`src/rtl/id_ex_stage.sv`:
```
// ID/EX pipeline register with operand forwarding, branch/jump resolution and load-use detection.
// Optional feature: define ID_EX_FORWARDING_EN to forward from the M/W stages; otherwise operands come straight from the register file.
module id_ex_stage (
    input  logic        clk,
    input  logic        reset,
    input  logic [31:0] RD1D,
    input  logic [31:0] RD2D,
    input  logic [31:0] ImmExtD,
    input  logic [31:0] PCD,
    input  logic [4:0]  Rs1D,
    input  logic [4:0]  Rs2D,
    input  logic [4:0]  RdD,
    input  logic [2:0]  ALUControlD,
    input  logic        ALUSrcD,
    input  logic        RegWriteD,
    input  logic        MemWriteD,
    input  logic        BranchD,
    input  logic        JumpD,
    input  logic [1:0]  ResultSrcD,
    input  logic [31:0] ALUResultM,
    input  logic [4:0]  RdM,
    input  logic        RegWriteM,
    input  logic [31:0] ResultW,
    input  logic [4:0]  RdW,
    input  logic        RegWriteW,
    input  logic        ZeroE,
    input  logic        StallE,
    input  logic        FlushE,
    output logic [31:0] SrcAE,
    output logic [31:0] SrcBE,
    output logic [2:0]  ALUControlE,
    output logic [31:0] WriteDataE,
    output logic [31:0] PCTargetE,
    output logic [4:0]  RdE,
    output logic [1:0]  ResultSrcE,
    output logic        RegWriteE,
    output logic        MemWriteE,
    output logic        ValidE,
    output logic        PCSrcE,
    output logic        LoadUseStall
);

    typedef struct packed {
        logic [31:0] rd1;
        logic [31:0] rd2;
        logic [31:0] imm;
        logic [31:0] pc;
        logic [4:0]  rs1;
        logic [4:0]  rs2;
        logic [4:0]  rd;
        logic [2:0]  alu_ctrl;
        logic        alu_src;
        logic        reg_write;
        logic        mem_write;
        logic        branch;
        logic        jump;
        logic [1:0]  result_src;
        logic        valid;
    } e_reg_t;

    e_reg_t e_d;
    e_reg_t e_q;

    logic [31:0] fwd_a;
    logic [31:0] fwd_b;
    logic        hazard_src;
    logic        rs_match;

    assign rs_match = (e_q.rd != 5'd0) && ((e_q.rd == Rs1D) || (e_q.rd == Rs2D));

`ifdef ID_EX_FORWARDING_EN
    // Memory stage is checked first so the youngest producer wins; x0 never matches.
    always_comb begin
        fwd_a = e_q.rd1;
        if (RegWriteM && (RdM != 5'd0) && (RdM == e_q.rs1))
            fwd_a = ALUResultM;
        else if (RegWriteW && (RdW != 5'd0) && (RdW == e_q.rs1))
            fwd_a = ResultW;
    end

    always_comb begin
        fwd_b = e_q.rd2;
        if (RegWriteM && (RdM != 5'd0) && (RdM == e_q.rs2))
            fwd_b = ALUResultM;
        else if (RegWriteW && (RdW != 5'd0) && (RdW == e_q.rs2))
            fwd_b = ResultW;
    end

    assign hazard_src = (e_q.result_src == 2'b01);
`else
    logic unused_fwd_inputs;

    // Without forwarding any in-flight register write must be waited out.
    assign fwd_a             = e_q.rd1;
    assign fwd_b             = e_q.rd2;
    assign hazard_src        = e_q.reg_write;
    assign unused_fwd_inputs = ^{ALUResultM, RdM, RegWriteM, ResultW, RdW, RegWriteW};
`endif

    assign LoadUseStall = e_q.valid && hazard_src && rs_match;

    always_comb begin
        e_d = e_q;
        if (FlushE) begin
            e_d = '0;
        end else if (StallE) begin
            e_d = e_q;
        end else if (LoadUseStall) begin
            e_d = '0;
        end else begin
            e_d.rd1        = RD1D;
            e_d.rd2        = RD2D;
            e_d.imm        = ImmExtD;
            e_d.pc         = PCD;
            e_d.rs1        = Rs1D;
            e_d.rs2        = Rs2D;
            e_d.rd         = RdD;
            e_d.alu_ctrl   = ALUControlD;
            e_d.alu_src    = ALUSrcD;
            e_d.reg_write  = RegWriteD;
            e_d.mem_write  = MemWriteD;
            e_d.branch     = BranchD;
            e_d.jump       = JumpD;
            e_d.result_src = ResultSrcD;
            e_d.valid      = 1'b1;
        end
    end

    always_ff @(posedge clk) begin
        if (reset)
            e_q <= '0;
        else
            e_q <= e_d;
    end

    assign SrcAE       = fwd_a;
    assign SrcBE       = e_q.alu_src ? e_q.imm : fwd_b;
    assign WriteDataE  = fwd_b;
    assign PCTargetE   = e_q.pc + e_q.imm;
    assign ALUControlE = e_q.alu_ctrl;
    assign RdE         = e_q.rd;
    assign ResultSrcE  = e_q.result_src;
    assign RegWriteE   = e_q.reg_write;
    assign MemWriteE   = e_q.mem_write;
    assign ValidE      = e_q.valid;
    assign PCSrcE      = e_q.valid && (e_q.jump || (e_q.branch && ZeroE));

endmodule

```
`config.mk`:
```
export PLATFORM = ihp-sg13g2
export DESIGN_NAME = id_ex_stage
export DESIGN_NICKNAME = d
export VERILOG_FILES = /design/src/rtl/id_ex_stage.sv
export SDC_FILE = /design/constraint.sdc
export NUM_CORES = 1
export LEC_CHECK = 0
export BUFFER_PORTS_ARGS = -buffer_cell sg13g2_buf_2
export CORE_MARGIN = 30
export CORE_UTILIZATION = 51
export CTS_BUF_LIST = sg13g2_buf_8 sg13g2_buf_16
export CTS_CLUSTER_SIZE = 8
export DETAILED_ROUTE_END_ITERATION = 8
export HOLD_SLACK_MARGIN = 0.06
export PLACE_DENSITY = 0.81
export SLEW_MARGIN = 10
export SYNTH_ARGS = -nofsm -noshare
export SYNTH_HDL_FRONTEND = slang
export SYNTH_SLANG_ARGS = --single-unit
```
`constraint.sdc`:
```
create_clock -name clk -period 2.7 [get_ports clk]
set_input_delay 0.405 -clock clk [delete_from_list [all_inputs] [get_ports clk]]
set_output_delay 0.405 -clock clk [all_outputs]
set_load 0.02 [all_outputs]
```
# Word level (Yosys, flattened, before mapping)
# Cells that the tools add are included.
# totals
wordCells,27
input_bits,234
latch_bits,0
mem_bits_ro,0
out_inout_bits,143
register_bits,144
ramBits,0
n_memories,0
# classes
n_shift,0
div,0
mux,2
n_bitwise,0
eq_ne,2
order_cmp,0
add_sub_neg,1
multipliers,0
reduce_logical,9
# op_table
cell,count
2-to-1 mux 154 bit,1
adder 32 bit,1
2-to-1 mux 32 bit,1
== test 5 bit,2
logical AND 1 bit,5
nonzero test 5 bit,1
logical OR 1 bit,2
OR reduction 2 bit,1

# Longest topological paths before layout
# Gate-level depths: netlist of run 1.
# depth
word_depth,5
mapped_depth,14
depth_no_buf,12

# Worst setup path after synthesis of run 1
# OpenSTA, ideal clock, no wires.
# synth_path
path_kind,flip-flop to output port
start,reg e_q[73] in the netlist's numbering
end,out PCTargetE[24]
t_arrival_ps,1804
path_stages_with_launch,15
t_required_ps,2295
slack_ps,491
path_buffers,2
path_cell_list,dfrbpq_1 > buf_8 > xor2_1 > nand2_2 > nor2b_2 > o21ai_1 > and4_1 > buf_4 > o21ai_1 > a21o_1 > a21oi_2 > a21oi_1 > o21ai_1 > a221oi_1 > nor4_2
# synth_via
elab_chain_cells,1
# synth_rtl
item,line,text
from (decl),62,e_reg_t e_q;
from (signal assigned),131,e_q <= '0;
from (signal assigned),133,e_q <= e_d;
adder 32 bit,139,assign PCTargetE = e_q.pc + e_q.imm;
to (decl),33,"output logic [31:0] PCTargetE,"
# No other way between the ends.

# Worst setup path after layout of run 1
# layout_path
start,reg e_q[40] in the netlist's numbering
end,out PCTargetE[24]
# The elaborated chain is that of the path after synthesis.

==> flow_summary.toml, run 1 <==
[status]
status = "complete, but fails checks"
violations = "max-fanout violations, negative setup slack"

[worst_setup_path]
cp-end-kind = "output pin"
r2r_setup_slack_ps = 850
r2r_end = "e_q[70]"
r2r_cells = 10
crit_path_start_kind = "flip-flop"
crit_type = "flip-flop to output pin"
rr_startpoint = "RdE[4]"
cp_max_fo = 5
crit_start = "e_q[40]"
crit_required_ps = 2300
crit_arrival_ps = 2430

[synthesis]
synth_comb_area_leader = "simple AND/OR/NAND/NOR gates"
synth_compound_area_frac = 0.1408
syn_area_um2 = 15870
synthFlopType = "dfrbpq_1"
ys_seq_elements = 144
synth_cells = 1056
synth.mux.area_fraction = 0.03671
synth-simple-area-share = 0.2190
ys_warn_count = 1
synth_xor_area_frac = 0.06496
yosysSeqAreaShare = 0.4447
synth_area_per_cell_um2 = 15.03
ys_types = 37

[power_and_ir_drop]
power_switching_uw = 1102
combPwrFrac = 0.087
power_frac_seq = 0.494
power.internal_uw = 4999
p_total_uw = 6102
leakage_uw = 0.7209
vdd.ir_drop.worst_v = 0.004580
switching_share = 0.1806
p_per_area_nw_per_um2 = 282.5
p_clk_frac = 0.418

[grt]
grtUsagemetal2 = 0.2399
use_metal3 = 0.1618
grt_pass1_wl_um = 62510
grt.total_usage = 0.09921
overflow = 0
grt_pass1_vias = 8892
grt_busiest_layer = "Metal2"
antenna_found_initial = 0
grtUsagemetal4 = 0.002673
grt_max_degree = 17

[drt]
vias = 8844
drt_pass1_iterations = 5
drcViolationCount = 0
drt_iter0_markers = 444
viasPerCell = 5.514
antenna_left = 0
routed_wl_um = 43670
wire_per_inst_um = 27.22

[timing]
hold_viol = 0
setup_viol_count_final = 9
fin_crit_ps = 2840
clock.fmax_ghz = 0.3522
fin_skew_ps = 6.685
tightest_slew_ps = 357.6
drv_fanout = 1
max-slew-margin-rel = 0.8574
fin_crit_sh = 1.052
finalMaxSlewViolations = 0
fin_ws_ps = -139.6
rsz0062_at_grt = "yes"

[floorplan]
rows = 46
dieArea_um2 = 55890
initial_core_util = 0.5181
die_height_um = 236.4
floorplan.io_pins = 377
core_um2 = 30630
tap_cells = 0
dieWidth_um = 236.4

[hold_path]
hold_depth = 4
hold_path_end = "RegWriteE"
hold_start = "RegWriteD"
hold_path_class = "input pin to flip-flop"

[cts]
cts_max_path_buffers = 3
cts_tree = "built"
cts_root_buf = "buf_8"
hold_buffers = 0
clkLatencyLatePin_ps = 370
cts_max_level = 5
numCtsBuffers = 49
cts.clk_slew.worst_paths_ps = 30
clock_sinks = 144

[final_layout]
nets = 1824
antenna_cells = 0
fin_util = 0.7052
final_cell_mix = "buf_2, buf_1, nor2_1"
layout-drive-gt1-share = 0.2662
register_area_um2 = 7105
multi_input_area_um2 = 7463
fillCellCount = 1431
syn2layout_area_growth_pct = 36.11
final_common_cell = "buf_2"

[placement]
gp_congestion = 0.6091
dp_hpwl_um = 33330
port_buffers = 300

[flow_run]
maxCapViolCount = 0
logic make-up (layout without fill, tap and decap cells):
group	after synthesis	in the layout
and+or+nand+nor	411	411
xor gates and xnor gates	71	71
buffers and inverters	186	591
other	1	144
muxes	32	32
AOI/OAI and AO/OA	211	211
DFF	144	144
Yosys cell counts, drive strengths merged, types with 2 or more instances:
cell type	number	area, um^2
and4	5	72.58
and3	2	25.40
nor2b	147	1337
a22oi	150	1627
or3	2	25.40
and2	6	54.43
or2	12	108.9
nand2	23	170.6
nor4	7	87.09
o21ai	33	299.4
inv	14	76.20
xnor2	34	493.5
a21o	7	88.91
xor2	37	537.1
nand2b	2	18.14
a21oi	17	159.7
nor3	16	152.4
nand4	3	32.66
a221oi	4	58.06
nand3	13	117.9
buf	172	1406
mux2	32	582.4
nor2	171	1245
dfrbpq	144	7054
through the flow:
step | setup slack, ps | area (um^2) | TNS [ps] | hold slack [ps] | std cells
2_1_floorplan | 491.2 | 16910 | 0 | 295.0 | 1199
3_3_place_gp | 199.7 | 19030 | 0 | 313.3 | 1436
3_5_place_dp | 146.3 | 19030 | 0 | 316.6 | 1436
6_report | -139.6 | 21600 | -751.3 | 278.3 | 1604
5_1_grt | -347.0 | 21600 | -2560 | 247.2 | 1604
4_1_cts | -23.23 | 21330 | -38.85 | 246.5 | 1581
power groups by stage:
stage	clock network [uW]	registers [uW]	logic, uW
3_5_place_dp	0	3040	486
4_1_cts	2570	3020	515
3_3_place_gp	0	3030	478
2_1_floorplan	0	3010	325
5_1_grt	2670	3020	582
6_report	2550	3020	533
timing repair:
action / CTS / global route
pin swaps: 25 / 36
endpoints found under the setup margin: 9 / 11
gates resized for setup: 33 / 29
setup buffers: 80 / 37
worst max-delay path: stages (launching register included):
cell and delay [ps]:
dfrbpq_2 200, xor2_1 140, buf_1 100, nand4_1 130, buf_2 130, nor3_2 80, o21ai_1 70, nand3_1 60
buf_4 110, o21ai_1 80, a21o_1 140, a21oi_2 130, a21oi_2 100, o21ai_1 200, a221oi_1 130, nor4_2 130
buf_2 130
layer usage:
layer   share of wire  up-vias  wire length [um]
Metal5         0.0018        -                79
Metal4          0.036        2              1554
Metal3           0.45      267             19660
Metal2           0.51     4007             22370
Metal1              -     4568                 -
final cells by class:
type / count / area share
Sequential cell: 144 / 0.3289
Multi-Input combinational cell: 725 / 0.3455
Timing Repair Buffer: 512 / 0.2001
Clock inverter: 16 / 0.004032
Inverter: 14 / 0.003528
Clock buffer: 49 / 0.06963
Tie cell: 144 / 0.04838
worst max-delay path by stage:
stage | to | slack (ps) | depth (start not counted)
CTS | PCTargetE[24] | -20 | 13
global placement | PCTargetE[31] | 200 | 13
finish | PCTargetE[24] | -140 | 16
detailed placement | PCTargetE[31] | 150 | 13
floorplan | PCTargetE[24] | 490 | 14
global route | PCTargetE[24] | -350 | 16
sequential cells by signal (all words and copies together), names as in the netlist, 2 cells and up:
signal       count
RdE              5
SrcAE           32
WriteDataE      32
e_q             67
ResultSrcE       2
ALUControlE      3
No activity file was read; power rests on OpenSTA's default activity.
==> inputs of run 2 (changes only) <==
--- a/config.mk
+++ b/config.mk
@@ -6,13 +6,15 @@
 export NUM_CORES = 1
 export LEC_CHECK = 0
 export BUFFER_PORTS_ARGS = -buffer_cell sg13g2_buf_2
+export CELL_PAD_IN_SITES_DETAIL_PLACEMENT = 1
+export CELL_PAD_IN_SITES_GLOBAL_PLACEMENT = 1
 export CORE_MARGIN = 30
-export CORE_UTILIZATION = 51
+export CORE_UTILIZATION = 39
 export CTS_BUF_LIST = sg13g2_buf_8 sg13g2_buf_16
 export CTS_CLUSTER_SIZE = 8
 export DETAILED_ROUTE_END_ITERATION = 8
 export HOLD_SLACK_MARGIN = 0.06
-export PLACE_DENSITY = 0.81
+export PLACE_DENSITY = 0.82
 export SLEW_MARGIN = 10
 export SYNTH_ARGS = -nofsm -noshare
 export SYNTH_HDL_FRONTEND = slang
==> run 2 against run 1 <==
- the flow still finishes with violations (max-fanout violations, negative setup slack)
- total power is 2.0% higher
- die area is 23% higher
- largest power group unchanged
- final cell count is 4.2% higher
- highest routed layer is now Metal4
- count of clock-buffer cells in the layout stayed put
- critical path depth is 7 higher
- setup slack worse by 210 ps
- first-iteration DRC count is 42% higher
- utilization is 15 points lower
- critical path type unchanged
- non-clock buffer count is 68 higher
==> flow_summary.toml, run 2 (synthesized netlist as in run 1, its figures left out) <==
[grt]
grt_pass1_wl_um = 77300
grt_max_degree = 17
overflow = 0
antenna_found_initial = 0
grtUsagemetal4 = 0.01181
grt.total_usage = 0.1011
grt_busiest_layer = "Metal2"
use_metal3 = 0.1461
grt_pass1_vias = 9614
grtUsagemetal2 = 0.2597

[timing]
finalSetupTns_ps = -1544
hold_viol = 0
setup_viol_count_final = 11
finalMaxSlewViolations = 0
rsz0062_at_grt = "yes"
tightest_slew_ps = 500.4
max-slew-margin-rel = 0.8004
fin_crit_ps = 3051
fin_ws_ps = -350.6
drv_fanout = 1
fin_crit_sh = 1.130
fin_skew_ps = 7.983
clock.fmax_ghz = 0.3278
hold_ws_ps = 286.7

[drt]
vias = 9510
drt_iter0_markers = 631
routed_wl_um = 54770
drcViolationCount = 0
viasPerCell = 5.688
wire_per_inst_um = 32.76
drt_pass1_iterations = 5
antenna_left = 0

[worst_setup_path]
crit_path_start_kind = "flip-flop"
r2r_setup_slack_ps = 670
critPathCapture = "PCTargetE[15]"
r2r_end = "RdE[1]"
crit_start = "e_q[73]"
crit_arrival_ps = 2650
cp_max_fo = 4
crit_type = "flip-flop to output pin"
r2r_cells = 9
crit_required_ps = 2300
cp-end-kind = "output pin"
rr_startpoint = "RdE[1]"

[final_layout]
syn2layout_area_growth_pct = 39.88
final_common_cell = "buf_2"
layout-drive-gt1-share = 0.2578
fillCellCount = 2888
antenna_cells = 0
fin_util = 0.5510
largest-register = "e_q"
final_cell_mix = "buf_2, buf_1, nor2_1"
largest_reg_flops = 67
nets = 1892

[cts]
cts_root_buf = "buf_8"
clock_sinks = 144
numCtsBuffers = 49
hold_buffers = 0
cts.clk_slew.worst_paths_ps = 30
clkLatencyLatePin_ps = 370
cts_max_level = 5
cts_tree = "built"
cts_max_path_buffers = 3

[floorplan]
dieWidth_um = 261.7
tap_cells = 0
die_height_um = 261.7
initial_core_util = 0.3939
dieArea_um2 = 68500
floorplan.io_pins = 377
core_um2 = 40290
rows = 53

[placement]
dp_hpwl_um = 38270
dp_slack_ps = 63.28
gp_congestion = 0.5920
port_buffers = 300

[power_and_ir_drop]
p_per_area_nw_per_um2 = 280.2
leakage_uw = 1.086
vdd.ir_drop.worst_v = 0.005555

[flow_run]
maxCapViolCount = 0

[status]
violations = "max-fanout violations, negative setup slack"
status = "complete, but fails checks"

[hold_path]
hold_path_class = "input pin to flip-flop"
[run 2: cell count changes in the layout (fill, tap and decap cells not counted)]
cell	delta
a21oi_1	-1
dfrbpq_1	+7
buf_8	+5
nor2_2	-1
buf_1	+58
nor2_1	+1
buf_2	+2
buf_4	+3
nor3_1	-1
nor3_2	+1
dfrbpq_2	-7
a21oi_2	+1
[run 2: timing repair]
item                                    CTS  global route
endpoints found under the setup margin   11            16
setup buffers                           134            88
pin swaps                                32            35
resized for setup                        33            38
[run 2: routing by layer]
metal	share of wire	vias up	wire length [um]
Metal1	-	4708	-
Metal5	0	-	0
Metal3	0.40	282	22120
Metal2	0.55	4520	30230
Metal4	0.044	0	2416
[run 2: where the power goes]
group | internal, uW | total (uW) | switching [uW]
sequential | 2970 | 3010 | 43.6
combinational | 272 | 591 | 319
clock | 1770 | 2620 | 840
[run 2: worst min-delay path by stage]
stage,depth (start not counted),endpoint,startpoint
after floorplan,2,SrcAE[11],SrcAE[11]
after global placement,2,SrcAE[3],SrcAE[3]
after detailed placement,2,ALUControlE[1],ALUControlE[1]
after CTS,4,WriteDataE[29],RD2D[29]
after global routing,4,SrcAE[14],RD1D[14]
final,4,WriteDataE[7],RD2D[7]
[run 2: area by class of cell]
class,instances,area (um^2),area share
Inverter,14,76.20,0.003433
Clock buffer,49,1504,0.06776
Sequential cell,144,7092,0.3195
Tie cell,144,1045,0.04708
Clock inverter,16,87.09,0.003923
Multi-Input combinational cell,725,7472,0.3366
Timing Repair Buffer,580,4922,0.2217
[run 2: critical path, stage by stage, from the launching register on]
cell and delay [ps]:
dfrbpq_2 210, xor2_1 180, buf_1 110, buf_1 80, buf_1 110, buf_1 100
buf_1 70, buf_1 60, buf_1 80, buf_1 70, buf_1 60, buf_1 70
buf_1 90, buf_1 80, buf_1 80, buf_1 80, buf_1 80, buf_1 80
buf_1 80, buf_1 80, buf_1 90, buf_2 100, xor2_1 110, buf_2 110
[run 2: per-stage QoR]
stage,cell area (um^2),total power [uW],std cells
after CTS,21850,6183,1647
after detailed placement,19150,3539,1449
after floorplan,16910,3338,1199
after global routing,22200,6412,1672
after global placement,19140,3522,1448
final,22200,6221,1672
==> inputs of run 3 (changes only) <==
--- a/config.mk
+++ b/config.mk
@@ -10,7 +10,7 @@
 export CELL_PAD_IN_SITES_GLOBAL_PLACEMENT = 1
 export CORE_MARGIN = 30
 export CORE_UTILIZATION = 39
-export CTS_BUF_LIST = sg13g2_buf_8 sg13g2_buf_16
+export CTS_BUF_LIST = sg13g2_buf_16
 export CTS_CLUSTER_SIZE = 8
 export DETAILED_ROUTE_END_ITERATION = 8
 export HOLD_SLACK_MARGIN = 0.06
==> run 3 against run 2 <==
- the run still ends with max-fanout violations, negative setup slack unresolved
- critical path type unchanged
- first-iteration DRC count fell by 2.4%
- critical endpoint is now PCTargetE[24]
- fmax rose by 6.6%
- count of clock-buffer cells in the layout did not move
- register-to-register slack improved by 40 ps
- die area did not move
- non-clock buffer count fell by 24
==> flow_summary.toml, run 3 (synthesized netlist as in run 1, its figures left out) <==
[grt]
antenna_found_initial = 0
grt_max_degree = 17
grt_pass1_wl_um = 78320
overflow = 0
grt_pass1_vias = 9626
grt.total_usage = 0.1025

[timing]
tightest_slew_ps = 469.2
fin_ws_ps = -162.9
setup_viol_count_final = 9
clock.fmax_ghz = 0.3493
hold_viol = 0
fin_crit_ps = 2863
fin_crit_sh = 1.060
finalSetupTns_ps = -757.0
fin_skew_ps = 4.797
finalMaxSlewViolations = 0
rsz0062_at_grt = "yes"
max-slew-margin-rel = 0.8129
drv_fanout = 1

[worst_setup_path]
max_stage_delay_ps = 250
crit_arrival_ps = 2460
rr_startpoint = "RdE[1]"
crit_family = "compound AO/OA/AOI/OAI gates"
crit_type = "flip-flop to output pin"
cp.buffers_inverters = 3
cp-end-kind = "output pin"
crit_top_cell = "o21ai_1"
crit_required_ps = 2300
crit_start = "e_q[70]"
cp_cell_sequence = "buf_2 -> a22oi_1 -> o21ai_1 -> o21ai_1 -> a22oi_1 -> and4_2 -> o21ai_1 -> a21o_1 -> a21oi_2 -> a21oi_2 -> o21ai_1 -> buf_1 -> and4_1 -> nor4_2 -> buf_2"
cp_max_fo = 4
crit_path_top_delay_cell = "and4_2"
crit_path_start_kind = "flip-flop"

[final_layout]
largest-register = "e_q"
final_common_cell = "buf_2"
final_cells = 1648
final_cell_mix = "buf_2, buf_1, nor2_1"
layout-drive-gt1-share = 0.2609
nets = 1868
antenna_cells = 0
syn2layout_area_growth_pct = 42.85
largest_reg_flops = 67

[cts]
cts_max_path_buffers = 3
cts_max_level = 5
clock_sinks = 144
cts_root_buf = "buf_16"
clkLatencyLatePin_ps = 290
numCtsBuffers = 49
hold_buffers = 0
cts.clk_slew.worst_paths_ps = 20
cts_tree = "built"

[floorplan]
initial_core_util = 0.3939
rows = 53
die_height_um = 261.7
floorplan.io_pins = 377
core_um2 = 40290
tap_cells = 0
dieArea_um2 = 68500
dieWidth_um = 261.7

[drt]
drt_pass1_iterations = 5
wire_per_inst_um = 32.79
antenna_left = 0
vias = 9385
viasPerCell = 5.695
routed_wl_um = 54040
drt_iter0_markers = 616
drcViolationCount = 0

[hold_path]
hold_start = "SrcAE[22]"
hold_path_class = "flip-flop to flip-flop"

[power_and_ir_drop]
p_per_area_nw_per_um2 = 319.1
p_total_uw = 7235
leakage_uw = 1.082
vdd.ir_drop.worst_v = 0.006455

[flow_run]
maxCapViolCount = 0

[placement]
port_buffers = 300
dp_hpwl_um = 38270
dpl.cell_count = 1449
gp_congestion = 0.5920
dp_slack_ps = 63.28

[status]
violations = "max-fanout violations, negative setup slack"
status = "complete, but fails checks"
[run 3: cell count changes in the layout (fill, tap and decap cells not counted), sizes merged]
cell / delta
buf: -24
[run 3: repair_timing]
action,CTS,global route
endpoints found under the hold margin,0,0
pin swaps,26,37
setup buffers,124,44
setup endpoints to repair,8,16
resized for setup,28,37
[run 3: path summary, 6_finish.rpt]
path / slack (ps) / end / cells after the start
worst max-delay path: -160 / PCTargetE[24] / 15
worst min-delay path: 320 / SrcAE[22] / 2
worst max register to register: 710 / RdE[1] / 9
worst min register to register: 320 / SrcAE[22] / 2
[run 3: routing by layer]
layer | part of all wire | vias to the layer above | routed length [um] | GRT usage
Metal5 | 0 | - | 0 | 0
Metal3 | 0.41 | 228 | 22080 | 0.1475
Metal1 | - | 4660 | - | -
Metal4 | 0.028 | 0 | 1532 | 0.005001
Metal2 | 0.56 | 4497 | 30420 | 0.2710
[run 3: area by class of cell]
class / instances / area (um^2)
fillers: 2836 / 17620
clock inverters: 16 / 87.09
flip-flops and latches: 144 / 7089
repair buffers: 556 / 4692
multi-input cells: 725 / 7459
tie cells: 144 / 1045
inverters: 14 / 76.20
clock buffers: 49 / 2223
[run 3: per-stage QoR]
stage | area (um^2) | hold slack [ps] | util
global route | 22670 | 337.6 | 0.5627
detailed placement | 19150 | 317.6 | 0.4752
global placement | 19140 | 314.3 | 0.4750
floorplan | 16910 | 295.0 | -
CTS | 22480 | 324.5 | 0.5578
finish | 22670 | 324.3 | 0.5627
[run 3: tightest hold or removal path, stage by stage, from the launching register on]
cell and delay [ps]:
dfrbpq_1 170, a22oi_1 80, nor2_1 30
[run 3: report_power, final]
part | internal [uW] | switching (uW)
registers | 2980 | 45.2
logic | 264 | 313
clock network | 2640 | 992
